<file path="config.mk">
export PLATFORM = asap7
export DESIGN_NAME = keypad_conditioner
export DESIGN_NICKNAME = d
export VERILOG_FILES = /design/src/rtl/keypad_conditioner.sv
export SDC_FILE = /design/constraint.sdc
export NUM_CORES = 1
export LEC_CHECK = 0
export ABC_AREA = 1
export ABC_CLOCK_PERIOD_IN_PS = 970
export BUFFER_PORTS_ARGS = -buffer_cell BUFx2_ASAP7_75t_R
export CAP_MARGIN = 20
export CELL_PAD_IN_SITES_DETAIL_PLACEMENT = 2
export CELL_PAD_IN_SITES_GLOBAL_PLACEMENT = 2
export CORE_ASPECT_RATIO = 0.5
export CORE_MARGIN = 1.2
export CORE_UTILIZATION = 43
export CORNER = TC
export CTS_CLUSTER_DIAMETER = 8
export DETAILED_ROUTE_END_ITERATION = 6
export PLACE_DENSITY_LB_ADDON = 0.1
export SLEW_MARGIN = 20
export SYNTH_ARGS = -nofsm -noshare
export SYNTH_HDL_FRONTEND = slang
export SYNTH_SLANG_ARGS = --single-unit
</file>
<file path="constraint.sdc">
# times in ps, capacitances in fF
create_clock -name Clk -period 970 [get_ports Clk]
set_input_delay 97 -clock Clk [delete_from_list [all_inputs] [get_ports Clk]]
set_output_delay 97 -clock Clk [all_outputs]
set_load 0.5 [all_outputs]
</file>
<file path="src/rtl/keypad_conditioner.sv">
// Keypad front end: two-flop synchroniser, press/release debounce,
// single-key qualification, inter-key gap and stuck-key detection.
module keypad_conditioner #(
   parameter int DEBOUNCE_CYCLES = 16,
   parameter int GAP_CYCLES      = 4,
   parameter int STUCK_CYCLES    = 65535,
   parameter int CNT_W           = 16
) (
   input  logic       Clk,
   input  logic       Reset,
   input  logic [9:0] k_raw,
   output logic [9:0] k_out,
   output logic       key_strobe,
   output logic [3:0] key_code,
   output logic       multi_err,
   output logic       stuck_err
);

   typedef enum logic [2:0] {
      S_IDLE,
      S_PRESS_DB,
      S_HELD,
      S_REL_DB,
      S_GAP,
      S_STUCK
   } state_t;

   localparam logic [CNT_W-1:0] C_DB_LAST =
      CNT_W'(DEBOUNCE_CYCLES - 1);
   localparam logic [CNT_W-1:0] C_GAP_LAST =
      CNT_W'(GAP_CYCLES - 1);
   localparam logic [CNT_W-1:0] C_STUCK_LAST =
      CNT_W'(STUCK_CYCLES - 1);

   state_t           r_state;
   state_t           w_state_nxt;
   logic [9:0]       r_meta;
   logic [9:0]       r_sync;
   logic [9:0]       r_cand;
   logic [9:0]       w_cand_nxt;
   logic [CNT_W-1:0] r_cnt;
   logic [CNT_W-1:0] w_cnt_nxt;
   logic [CNT_W-1:0] r_held;
   logic [CNT_W-1:0] w_held_nxt;
   logic             r_strobe;
   logic             w_strobe_nxt;
   logic [3:0]       r_code;
   logic [3:0]       w_code_nxt;
   logic             w_any;
   logic             w_one_hot;

   function automatic logic [CNT_W-1:0] f_inc(
      input logic [CNT_W-1:0] c
   );
      return (&c) ? c : c + 1'b1;
   endfunction

   function automatic logic [3:0] f_index(input logic [9:0] v);
      logic [3:0] idx;
      idx = '0;
      for (int i = 9; i >= 0; i--) begin
         if (v[i]) idx = 4'(i);
      end
      return idx;
   endfunction

   assign w_any     = (r_sync != '0);
   assign w_one_hot = w_any && ((r_sync & (r_sync - 10'd1)) == '0);

   always_ff @(posedge Clk) begin
      if (Reset) begin
         r_meta   <= '0;
         r_sync   <= '0;
         r_state  <= S_IDLE;
         r_cand   <= '0;
         r_cnt    <= '0;
         r_held   <= '0;
         r_strobe <= 1'b0;
         r_code   <= '0;
      end else begin
         r_meta   <= k_raw;
         r_sync   <= r_meta;
         r_state  <= w_state_nxt;
         r_cand   <= w_cand_nxt;
         r_cnt    <= w_cnt_nxt;
         r_held   <= w_held_nxt;
         r_strobe <= w_strobe_nxt;
         r_code   <= w_code_nxt;
      end
   end

   always_comb begin
      w_state_nxt  = r_state;
      w_cand_nxt   = r_cand;
      w_cnt_nxt    = r_cnt;
      w_held_nxt   = r_held;
      w_strobe_nxt = 1'b0;
      w_code_nxt   = r_code;
      unique case (r_state)
         S_IDLE: begin
            if (w_one_hot) begin
               w_state_nxt = S_PRESS_DB;
               w_cand_nxt  = r_sync;
               w_cnt_nxt   = '0;
            end
         end
         S_PRESS_DB: begin
            if (r_sync != r_cand) begin
               w_state_nxt = S_IDLE;
               w_cnt_nxt   = '0;
            end else if (r_cnt == C_DB_LAST) begin
               w_state_nxt  = S_HELD;
               w_strobe_nxt = 1'b1;
               w_code_nxt   = f_index(r_cand);
               w_held_nxt   = '0;
               w_cnt_nxt    = '0;
            end else begin
               w_cnt_nxt = f_inc(r_cnt);
            end
         end
         S_HELD: begin
            if (r_sync != r_cand) begin
               w_state_nxt = S_REL_DB;
               w_cnt_nxt   = '0;
            end else if (r_held == C_STUCK_LAST) begin
               w_state_nxt = S_STUCK;
               w_cnt_nxt   = '0;
            end else begin
               w_held_nxt = f_inc(r_held);
            end
         end
         S_REL_DB: begin
            // A return to the candidate is release bounce: hold time resumes
            if (r_sync == r_cand) begin
               w_state_nxt = S_HELD;
            end else if (r_cnt == C_DB_LAST) begin
               w_state_nxt = S_GAP;
               w_cnt_nxt   = '0;
            end else begin
               w_cnt_nxt = f_inc(r_cnt);
            end
         end
         S_GAP: begin
            if (r_cnt == C_GAP_LAST) begin
               w_state_nxt = S_IDLE;
               w_cnt_nxt   = '0;
            end else begin
               w_cnt_nxt = f_inc(r_cnt);
            end
         end
         S_STUCK: begin
            if (w_any) begin
               w_cnt_nxt = '0;
            end else if (r_cnt == C_DB_LAST) begin
               w_state_nxt = S_IDLE;
               w_cnt_nxt   = '0;
            end else begin
               w_cnt_nxt = f_inc(r_cnt);
            end
         end
         default: begin
            w_state_nxt = S_IDLE;
            w_cnt_nxt   = '0;
         end
      endcase
   end

   assign k_out = (r_state == S_HELD || r_state == S_REL_DB)
                  ? r_cand : '0;
   assign key_strobe = r_strobe;
   assign key_code   = r_code;
   assign multi_err  = (r_state == S_IDLE) && w_any && !w_one_hot;
   assign stuck_err  = (r_state == S_STUCK);

endmodule

</file>
==> impl_results.md, run 1 <==
- Result of the run: completed
- Transition time at the pin with the least slew margin: 203 ps
- Final net count: 626
- Tightest hold margin: 48.3 ps
- TritonCTS clock tree: built
- Detailed-routing iteration count for the pre-antenna-repair pass: 3
- Top cells by count, synth: INVx1 (80), NAND2x1 (80), DFFHQNx1 (70), NOR2x1 (59), AOI21x1 (50)
- CP endpoint kind: output port
- Cell seen most often among critical-path stages: NOR2x1
- HPWL after detailed placement: 1100 um
- Die outline height: 11.5 um
- #FFs+latches synth: 70
- WL per Instance: approximately 2.2 um
- Fmax achieved: 1880 MHz
- P per Cell Area: about 2800 nW/um2
- Remaining max-slew budget at the tightest pin: a little over a third
- Critical path class: reg -> out
- Switching share of total power: 31.3%
- RePlAce Congestion: 0.529
- Design internal power: 0.143 mW
- Max Fanout on Critical Path: 20
- Flip-flop cell with the highest count after synthesis: DFFHQNx1
- Initial core utilization: 43.9%
- Share of async-settable or async-resettable flops after synthesis: 0%
- Via count of the first global-routing pass: 4,779
- Logic gate share of total power: 20.4%
- Area of the multi-input gates: 44.5 um2
- Time the worst path needs with I/O delays and setup: 531 ps
- Clock group share of total power: a little over a third
- Worst path arrival time: 434 ps
- Total of buffers placed on input and output ports: 28
- GR Util M3: 15.3%
- Synth Instances: 599
- GRT overflow: 0
- Part of the Yosys area used for sequential elements: between 20 and 30%
- Setup Fix Bufs, Post-CTS: 0
- Fraction of final layout cells with drive strength greater than 1: 22.0%
- Worst hold path class: in -> reg
- Maximum cell stage delay along the critical path: 71 ps
- Number of distinct library cell variants in the gate-level netlist after synthesis: 32
- Num rows: 33
- DIE WIDTH: 20.5 um
- Number of clock sinks seen by CTS: 70
- Clock skew: 4.22 ps
- Maximum vdd drop: 960 uV
- CTS H-tree depth: 3
- Hold Vio Cnt, Final: 0
- Cell type with the highest aggregate area in the netlist: DFFHQNx1
- Number of nets produced by synthesis: about 610
- Final-report setup violation count: 0
- WP data required: 873 ps
- Sum Neg Setup Slack: 0 ps
- Cell area after synthesis: 70.7 um2
- Cell at the slowest stage of the critical path: DFFHQNx1
- Area growth from synthesis to layout: 5.88%
- Top post-synthesis cells by area: DFFHQNx1 (29%), NAND2x1 (9.9%), AOI21x1 (8.2%)
- Critical-path cell list: NAND2x1 > NOR2x1 > NAND2x1 > NOR2x1 > AO21x1 > NOR2x1 > AOI21x1 > BUFx3 > AND2x2 > BUFx2
- DRT iter0 DRCs: 62
- Gr usage total: just under 8%
- Switching power total: 0.0652 mW
- Post-detailed-routing wire length: 1480 um
- Area of the core: ~160 um2
- Number of routed nets with antenna violations: 0
- Global-route M2 utilization: 18.7%
- Number of buffers created by CTS: 9
- Crit share post-route: 54.8%
- Type of origin of the critical path: flip-flop
- Cell at the root of the clock tree: BUFx4
- Hold_buf cts: 0
- Maximum number of pins on one net before global-route repair: 50
- Power share of the sequential group: 43.4%
- Area enclosed by the die boundary: 235 um2
- I/O pin cnt: 29
- Fraction of post-synthesis cell area in the top cell type by area: 28.9%
- Maximum clock path buffer count: 2
- Mean post-synth cell area: ~0.12 um2
- FF/Latch Area: 20.4 um2
- Unrepaired setup endpoints after global routing: false
- Count of maximum capacitance violations: 0
- Number of synthesis warnings: 1
- Drc violations: 0
- Clock slew at reported path FFs: 25 ps
- Max Transition Viols Final: 0
- Antenna diodes: 0
- Clock latency at the later pin of the worst-skew pair: 65 ps
- Total number of vias: slightly below 5,000
- Busiest grt layer: M2
- Static power due to leakage: between 60 and 70 nW
- Layout filler cell count: 1,074
- Wire length of the first global-routing pass: around 2400 um
- Per-cell via count in the routed design: 7.08
- M4 track demand over resource: 2.15%
- Count of instances resized after the clock tree is built: 0
-- logic make-up after synthesis --
group                  share of synthesized area, %
AO/OA/AOI/OAI                                  23.4
XOR/XNOR                                       5.48
buffers and inverters                          8.16
flip-flops                                     28.9
AND/OR/NAND/NOR                                34.1
-- path summary, 6_finish.rpt --
kind | slack, ps | depth (start not counted) | from | end
hold / removal | 48 | 2 | k_raw[0] | r_meta[0]
setup reg to reg | 501 | 7 | r_state[1] | r_cnt[0]
hold reg to reg | 49 | 1 | r_meta[8] | r_sync[8]
setup / recovery | 439 | 10 | r_sync[2] | multi_err
-- power by group through the flow --
| stage | Clock (mW) | Combinational (mW) | Sequential (mW) |
|---|---|---|---|
| after global routing | 0.0789 | 0.0447 | 0.0905 |
| after CTS | 0.0766 | 0.0428 | 0.0904 |
| after floorplan | 0 | 0.0406 | 0.0932 |
| after detailed placement | 0 | 0.0426 | 0.0940 |
| after global placement | 0 | 0.0423 | 0.0939 |
| final | 0.0753 | 0.0425 | 0.0903 |
-- metrics by stage --
step | setup slack (ps) | cell area [um2] | utilization [%] | std cells | power [mW]
after global routing | 418 | 74.9 | 46.4 | 685 | 0.214
final | 439 | 74.9 | 46.4 | 685 | 0.208
after CTS | 438 | 74.9 | 46.4 | 685 | 0.210
after global placement | 518 | 72.6 | 45.1 | 669 | 0.136
after detailed placement | 509 | 72.6 | 45.1 | 669 | 0.137
after floorplan | 551 | 70.7 | - | 599 | 0.134
-- worst max-delay path, delay by kind of cell (launching register included) --
| family | cells | cell delay (ps) |
|---|---|---|
| buffers and inverters | 2 | 63 |
| AO/OA/AOI/OAI | 2 | 42 |
| AND/OR/NAND/NOR | 6 | 183 |
| flip-flops | 1 | 71 |
-- per-layer routing --
metal  up-vias  share of wire (%)  wire (um)
M4          26                3.7         55
M7           -                  0          0
M2        2724                 47        690
M1        1981                  -          -
M6           0                  0          0
M3         121                 48        707
M5           0                1.8         26
-- layout by cell type, fill, tap and decap left out --
master,synthesis,layout
AND2x2,21,21
AND3x1,28,28
AND4x1,16,16
AND5x1,1,1
AO21x1,31,31
AOI21x1,50,50
AOI22x1,1,1
BUFx10,0,3
BUFx2,20,29
BUFx24,0,1
BUFx3,2,2
BUFx4,0,9
DFFHQNx1,70,70
INVx1,80,80
INVx2,1,1
INVx3,0,1
INVx6,0,1
NAND2x1,80,80
NAND2x2,2,2
NAND3x1,18,18
NOR2x1,59,59
NOR2x2,1,1
NOR3x1,7,7
NOR3x2,1,1
OA211x2,4,4
OA21x2,27,27
OA22x2,6,6
OAI21x1,31,31
OAI22x1,1,1
OR2x2,5,5
OR3x1,6,6
OR4x1,2,2
XNOR2x1,1,1
XNOR2x2,9,9
XOR2x1,1,1
XOR2x2,13,13
-- registers in the layout, summed over array words and instances, names as in the netlist --
register	cells
key_code	4
r_sync	10
r_meta	10
r_cand	10
r_cnt	16
key_strobe	1
r_held	16
r_state	3
-- final cells by class --
class                           instances  share of cell area [%]
Multi-Input combinational cell        422                    59.5
Sequential cell                        70                    27.3
Inverter                               81                    4.75
Timing Repair Buffer                   30                    2.96
Clock buffer                           14                    2.73
Tap cell                               66                    2.57
Clock inverter                          2                   0.253
No activity file was read; power rests on OpenSTA's default activity.
==> inputs of run 2 (changes only) <==
--- a/config.mk
+++ b/config.mk
@@ -5,15 +5,15 @@
 export SDC_FILE = /design/constraint.sdc
 export NUM_CORES = 1
 export LEC_CHECK = 0
-export ABC_AREA = 1
-export ABC_CLOCK_PERIOD_IN_PS = 970
+export ABC_AREA = 0
+export ABC_CLOCK_PERIOD_IN_PS = 500
 export BUFFER_PORTS_ARGS = -buffer_cell BUFx2_ASAP7_75t_R
 export CAP_MARGIN = 20
 export CELL_PAD_IN_SITES_DETAIL_PLACEMENT = 2
 export CELL_PAD_IN_SITES_GLOBAL_PLACEMENT = 2
 export CORE_ASPECT_RATIO = 0.5
 export CORE_MARGIN = 1.2
-export CORE_UTILIZATION = 43
+export CORE_UTILIZATION = 40
 export CORNER = TC
 export CTS_CLUSTER_DIAMETER = 8
 export DETAILED_ROUTE_END_ITERATION = 6
==> constraint.sdc (replaced) <==
# times in ps, capacitances in fF
create_clock -name Clk -period 500 [get_ports Clk]
set_input_delay 50 -clock Clk [delete_from_list [all_inputs] [get_ports Clk]]
set_output_delay 50 -clock Clk [all_outputs]
set_load 0.5 [all_outputs]
==> run 2 against run 1 <==
Sequential power increased by 100%; critical endpoint is now r_cnt[8]; core utilization is 0.99 points lower; cell count shrank 20%; sequential cell count unchanged; first-iteration DRC count up 35%; largest cell class unchanged.
==> impl_results.md, run 2 <==
- Maximum clock path buffer count: 2
- Cell at the slowest stage of the critical path: DFFHQNx1
- I/O pin cnt: 29
- Result of the run: completed
- Critical-path cell list: XNOR2x1 > AND4x1 > AND4x1 > OAI21x1 > NAND2x2 > OR5x1 > AND4x1
- Sum Neg Setup Slack: 0 ps
- Maximum vdd drop: roughly 1400 uV
- Maximum number of pins on one net before global-route repair: 32
- Setup slack after placement: 95.5 ps
- Clock skew: 5.54 ps
- DIE WIDTH: 19.3 um
- Fraction of final layout cells with drive strength greater than 1: just over 30%
- Largest regs: r_cnt (16), r_held (16)
- Power share of the sequential group: 45.5%
- WP data required: about 550 ps
- Transition time at the pin with the least slew margin: between 100 and 150 ps
- Unrepaired setup endpoints after global routing: false
- Clock group share of total power: 33.5%
- CTS H-tree depth: 3
- Post-detailed-routing wire length: 1290 um
- Detailed-routing iteration count for the pre-antenna-repair pass: 3
- WL M4: 71 um
- P per Cell Area: 6560 nW/um2
- Worst setup margin: 93.7 ps
- Number of nets produced by synthesis: 464
- Static power due to leakage: 55.4 nW
- M2 WL: between 500 and 600 um
- Design internal power: about 0.29 mW
- Worst hold path class: in -> reg
- Most common cell in the netlist: DFFHQNx1
- Total of buffers placed on input and output ports: 28
- Worst path arrival time: 458 ps
- Fmax achieved: 2460 MHz
- Total M3 wirelength after detailed routing: 634 um
- Cell seen most often among critical-path stages: AND4x1
- Die outline height: around 11 um
- Cell at the root of the clock tree: BUFx4
- Flip-flop cell with the highest count after synthesis: DFFHQNx1
- Number of buffers created by CTS: 9
- WL per Instance: 2.37 um
- Maximum cell stage delay along the critical path: 82 ps
- Logic gate share of total power: a little over a fifth
- Count of maximum capacitance violations: 0
- Crit share post-route: 81.3%
- Number of synthesis warnings: 1
- Hold Vio Cnt, Final: 0
- Max Transition Viols Final: 0
- Type of origin of the critical path: flip-flop
- CP endpoint kind: flip-flop
- Setup Fix Bufs, Post-CTS: 0
- Remaining max-slew budget at the tightest pin: 56.8%
- DRT iter0 DRCs: between 80 and 90
- Part of the Yosys area used for sequential elements: 35.7%
- #FFs+latches synth: 70
- Switching power total: 0.120 mW
- Clock slew at reported path FFs: 28 ps
- Cell type with the highest aggregate area in the netlist: DFFHQNx1
- Leading cell types in the layout, fill and taps excluded: DFFHQNx1 (70), INVx1 (47), BUFx2 (38)
- Critical path class: reg -> reg
- Gr usage total: 7.58%
- Initial core utilization: 41.9%
- Antenna diodes: 0
- Top Family by Delay on Critical Path: simple AND/OR/NAND/NOR gates
- Synth Instances: about 450
- Num rows: 30
- Per-cell via count in the routed design: around 7.7
- Wire length of the first global-routing pass: 2070 um
- Placed Instance Area: 58.8 um2
- HPWL after detailed placement: 922 um
- Share of async-settable or async-resettable flops after synthesis: 0%
- Total number of vias: 4,195
- Number of distinct library cell variants in the gate-level netlist after synthesis: 37
- Area growth from synthesis to layout: 8.52%
- Final-report setup violation count: 0
- Cell area after layout: 62.0 um2
- Via count of the first global-routing pass: 4,193
- TritonCTS clock tree: built
- Area of the core: 136 um2
- Area enclosed by the die boundary: between 200 and 250 um2
- Drc violations: 0
- Time the worst path needs with I/O delays and setup: 406 ps
- RePlAce Congestion: 0.545
- Top post-synthesis cells by area: DFFHQNx1 (36%), AO21x1 (5.5%), AND3x1 (5.2%)
- Number of routed nets with antenna violations: 0
- Max Fanout on Critical Path: 19
- Switching share of total power: 29.5%
- Clock latency at the later pin of the worst-skew pair: 65 ps
- GRT overflow: 0
- Mean post-synth cell area: 0.126 um2
- Number of clock sinks seen by CTS: 70
- Buffering stage count on the worst path with inverters included: 0
- Fraction of post-synthesis cell area in the top cell type by area: between 30% and 40%
- Leading cell type in the layout, fill and taps excluded: DFFHQNx1
- Cell area after synthesis: ~57 um2
- Top cells by count, synth: DFFHQNx1 (70), INVx1 (47), AO21x1 (36), AND3x1 (34), NOR2x1 (26)
- Final net count: around 500
-- run 2: cell types whose count changed in the layout (fill, tap and decap cells not counted), sizes merged, moves of 12 or more --
cell   change
OA211     +17
BUF       +12
NOR2      -32
XOR2      -14
INV       -34
NAND2     -58
OAI21     -20
AOI21     -41
OR3       +19
NAND3     -15
-- run 2: power by group through the flow --
| stage | clock, mW | sequential [mW] | combinational (mW) |
|---|---|---|---|
| after global placement | 0 | 0.192 | 0.0828 |
| after detailed placement | 0 | 0.192 | 0.0838 |
| after global routing | 0.143 | 0.186 | 0.0896 |
| final | 0.136 | 0.185 | 0.0854 |
| after CTS | 0.138 | 0.185 | 0.0846 |
| after floorplan | 0 | 0.189 | 0.0814 |
-- run 2: area by class of cell --
type	instances	area, um2
sequential	70	20.4
clock inverter	3	0.744
tap	60	1.75
clock buffer	13	1.74
fill	858	74.4
multi-input combinational	309	32.0
inverter	48	2.14
timing repair buffer	43	3.21
-- run 2: path summary, 6_finish.rpt --
| kind | startpoint | to | slack (ps) | cells past startpoint |
|---|---|---|---|---|
| worst max-delay path | r_cand[1] | r_cnt[8] | 94 | 7 |
| worst min-delay path | k_raw[1] | r_meta[1] | 16 | 3 |
| worst max register to register | r_cand[1] | r_cnt[8] | 94 | 7 |
| worst min register to register | r_meta[6] | r_sync[6] | 44 | 1 |
-- run 2: what timing repair did --
action	in CTS	in global routing
gates resized for setup	0	0
hold endpoints to repair	3	7
hold buffers	3	7
-- run 2: tightest hold or removal path, stage by stage --
cell    delay, ps
BUFx2          15
BUFx2          17
AND2x2         17
-- run 2: routing by layer --
layer | GRT usage (%) | vias to the layer above
M6 | 0 | 0
M2 | 17.8 | 2363
M3 | 15.3 | 144
M5 | 1.23 | 2
M7 | 0 | -
M1 | - | 1658
M4 | 2.28 | 28
-- run 2: metrics by stage --
step                instances  total power [mW]  utilization, %  hold WS, ps
floorplan                 452             0.271               -         48.9
global placement          520             0.275            43.1         49.3
detailed placement        520             0.276            43.1         49.6
CTS                       539             0.408            45.1        0.125
global route              546             0.419            45.5         13.4
finish                    546             0.407            45.5         16.2
-- run 2: kinds of logic (layout without fill, tap and decap cells) --
kind of cell | count (synthesis) | count (layout) | share of synthesized area (%)
compound gates | 115 | 115 | 22.5
xor+xnor | 10 | 10 | 2.91
fa+ha+maj | 1 | 1 | 0.255
buf+inv | 73 | 107 | 8.24
flops | 70 | 70 | 35.7
simple gates | 183 | 183 | 30.4
==> inputs of run 3 (changes only) <==
--- a/config.mk
+++ b/config.mk
@@ -6,7 +6,7 @@
 export NUM_CORES = 1
 export LEC_CHECK = 0
 export ABC_AREA = 0
-export ABC_CLOCK_PERIOD_IN_PS = 500
+export ABC_CLOCK_PERIOD_IN_PS = 390
 export BUFFER_PORTS_ARGS = -buffer_cell BUFx2_ASAP7_75t_R
 export CAP_MARGIN = 20
 export CELL_PAD_IN_SITES_DETAIL_PLACEMENT = 2
==> constraint.sdc (replaced) <==
# times in ps, capacitances in fF
create_clock -name Clk -period 390 [get_ports Clk]
set_input_delay 39 -clock Clk [delete_from_list [all_inputs] [get_ports Clk]]
set_output_delay 39 -clock Clk [all_outputs]
set_load 0.5 [all_outputs]
==> run 3 against run 2 <==
Via count is 4.6% higher; core utilization is 2.0 points higher; first-iteration DRC count is 54% higher; largest cell class unchanged.
==> impl_results.md, run 3 (synthesis gave the netlist of run 2 again) <==
- Maximum clock path buffer count: 2
- WL per Instance: 2.41 um
- Worst path arrival time: 340 ps
- Number of clock sinks seen by CTS: 70
- Transition time at the pin with the least slew margin: 153 ps
- Crit share post-route: 97.3%
- Drc violations: 0
- Final-report setup violation count: 0
- Count of instances resized after the clock tree is built: 0
- Largest regs: r_cnt (16), r_held (16)
- Count of maximum capacitance violations: 0
- GRT overflow: 0
- GR Util M3: 16.6%
- Per-cell via count in the routed design: 7.70
- Setup slack of the most critical reg-to-reg path: 22 ps
- Final net count: 517
- Worst hold path class: in -> reg
- Global-route M2 utilization: between 10% and 20%
- Leading cell types in the layout, fill and taps excluded: DFFHQNx1 (70), INVx1 (47), BUFx2 (38)
- Crit Reg-Reg Endpoint: r_cnt[12]
- Busiest grt layer: M2
- I/O pin cnt: 29
- Fmax achieved: 2640 MHz
- Maximum number of pins on one net before global-route repair: 32
- CTS H-tree depth: 3
- Area growth from synthesis to layout: 13.2%
- Wire length of the first global-routing pass: 2180 um
- Cell at the slowest stage of the critical path: DFFHQNx1
- Cell at the root of the clock tree: BUFx4
- RePlAce Congestion: between 0.5 and 0.6
- Detailed-routing iteration count for the pre-antenna-repair pass: 6
- Buffering stage count on the worst path with inverters included: 1
- Type of origin of the critical path: flip-flop
- Area of the core: 136 um2
- HPWL after detailed placement: ~1000 um
- Time the worst path needs with I/O delays and setup: 379 ps
- DIE WIDTH: ~19 um
- Clock latency at the later pin of the worst-skew pair: 67 ps
- Post-layout util: between 40% and 50%
- Result of the run: completed
- Top Family by Delay on Critical Path: simple AND/OR/NAND/NOR gates
- Total number of vias: 4,388
- Post-detailed-routing wire length: 1380 um
- Number of routed nets with antenna violations: 0
- Hold Path Sink: r_meta[8]
- WP data required: 351 ps
- Max Transition Viols Final: 0
- Unrepaired setup endpoints after global routing: true
- P per Cell Area: 8600 nW/um2
- Clock slew at reported path FFs: 29 ps
- Number of buffers created by CTS: 9
- Launching point of the worst reg2reg path: r_sync[5]
- Die outline height: 10.9 um
- Num rows: 30
- Fraction of final layout cells with drive strength greater than 1: roughly a third
- Gr usage total: 8.06%
- Critical path class: reg -> out
- Sum Neg Setup Slack: 0 ps
- Maximum cell stage delay along the critical path: 74 ps
- Static power due to leakage: 60.1 nW
- Max Fanout on Critical Path: 8
- DRT iter0 DRCs: 129
- M4 track demand over resource: under 10%
- Hold Vio Cnt, Final: 0
- Clock skew: 5.38 ps
- Maximum vdd drop: 2380 uV
- CP endpoint kind: output port
- Area enclosed by the die boundary: 210 um2
- Total of buffers placed on input and output ports: 28
- Antenna diodes: 0
- Startpoint of the tightest hold check path: k_raw[8]
- Leading cell type in the layout, fill and taps excluded: DFFHQNx1
- Hold path cells: 3
- Initial core utilization: 41.9%
- TritonCTS clock tree: built
- Via count of the first global-routing pass: 4,390
- Number of cell instances on the worst register-to-register path: 8
- Critical-path cell list: AND4x2 > AND5x1 > OR4x1 > OA22x2 > NOR2x1 > BUFx2
- Layout filler cell count: slightly below 900
- Remaining max-slew budget at the tightest pin: a little over half
## run 3: changes by cell type in the layout (fill, tap and decap cells not counted), sizes merged
cell     delta
BUF        +22
CKINVDC     +1
INV         +1
## run 3: through the flow
step / worst slack, ps / std cells / total power, mW / hold WS [ps] / instance area [um2]
after floorplan: 56.2 / 452 / 0.347 / 45.0 / 57.2
after global placement: 20.2 / 537 / 0.356 / 49.3 / 60.4
after detailed placement: 14.1 / 537 / 0.359 / 49.5 / 60.4
after CTS: 2.94 / 564 / 0.553 / 3.73 / 64.2
after global routing: -3.73 / 570 / 0.572 / 1.26 / 64.7
final: 10.6 / 570 / 0.556 / 5.18 / 64.7
## run 3: how the worst max path moves through the flow
stage	startpoint	to	slack, ps	cells after the start
2_1_floorplan	r_cnt[3]	r_cnt[10]	56	8
3_3_place_gp	r_sync[5]	r_cnt[8]	20	7
3_5_place_dp	r_sync[5]	r_cnt[8]	14	7
4_1_cts	r_sync[5]	multi_err	3	6
5_1_grt	r_sync[5]	multi_err	-4	6
6_report	r_sync[5]	multi_err	11	6
## run 3: worst min-delay path, delay by kind of cell
kind	cells	cell delay [ps]
buffers and inverters	2	32
and+or+nand+nor	1	18
## run 3: routing by layer
metal	routed length (um)	vias to the layer above
M2	592	2478
M6	0	0
M5	24	0
M4	76	35
M3	682	170
M1	-	1705
M7	0	-
## run 3: final cells by class
cell class	instances	area, um2	share of cell area, %
clock buffers	11	1.79	2.77
clock inverters	5	1.21	1.87
inverters	48	2.14	3.31
multi-input cells	309	32.0	49.5
flip-flops and latches	70	20.4	31.5
well taps	60	1.75	2.70
repair buffers	67	5.37	8.29
## run 3: repair_timing
action,CTS,global route
pin swaps,0,5
setup buffers,1,6
setup endpoints to repair,1,2
hold buffers,10,0
hold endpoints to repair,10,0
## run 3: power by group
| part | switching, mW | internal (mW) | leakage [nW] |
|---|---|---|---|
| Sequential | 0.00927 | 0.224 | 15.5 |
| Combinational | 0.0625 | 0.0615 | 41.3 |
| Clock | 0.0971 | 0.102 | 3.27 |
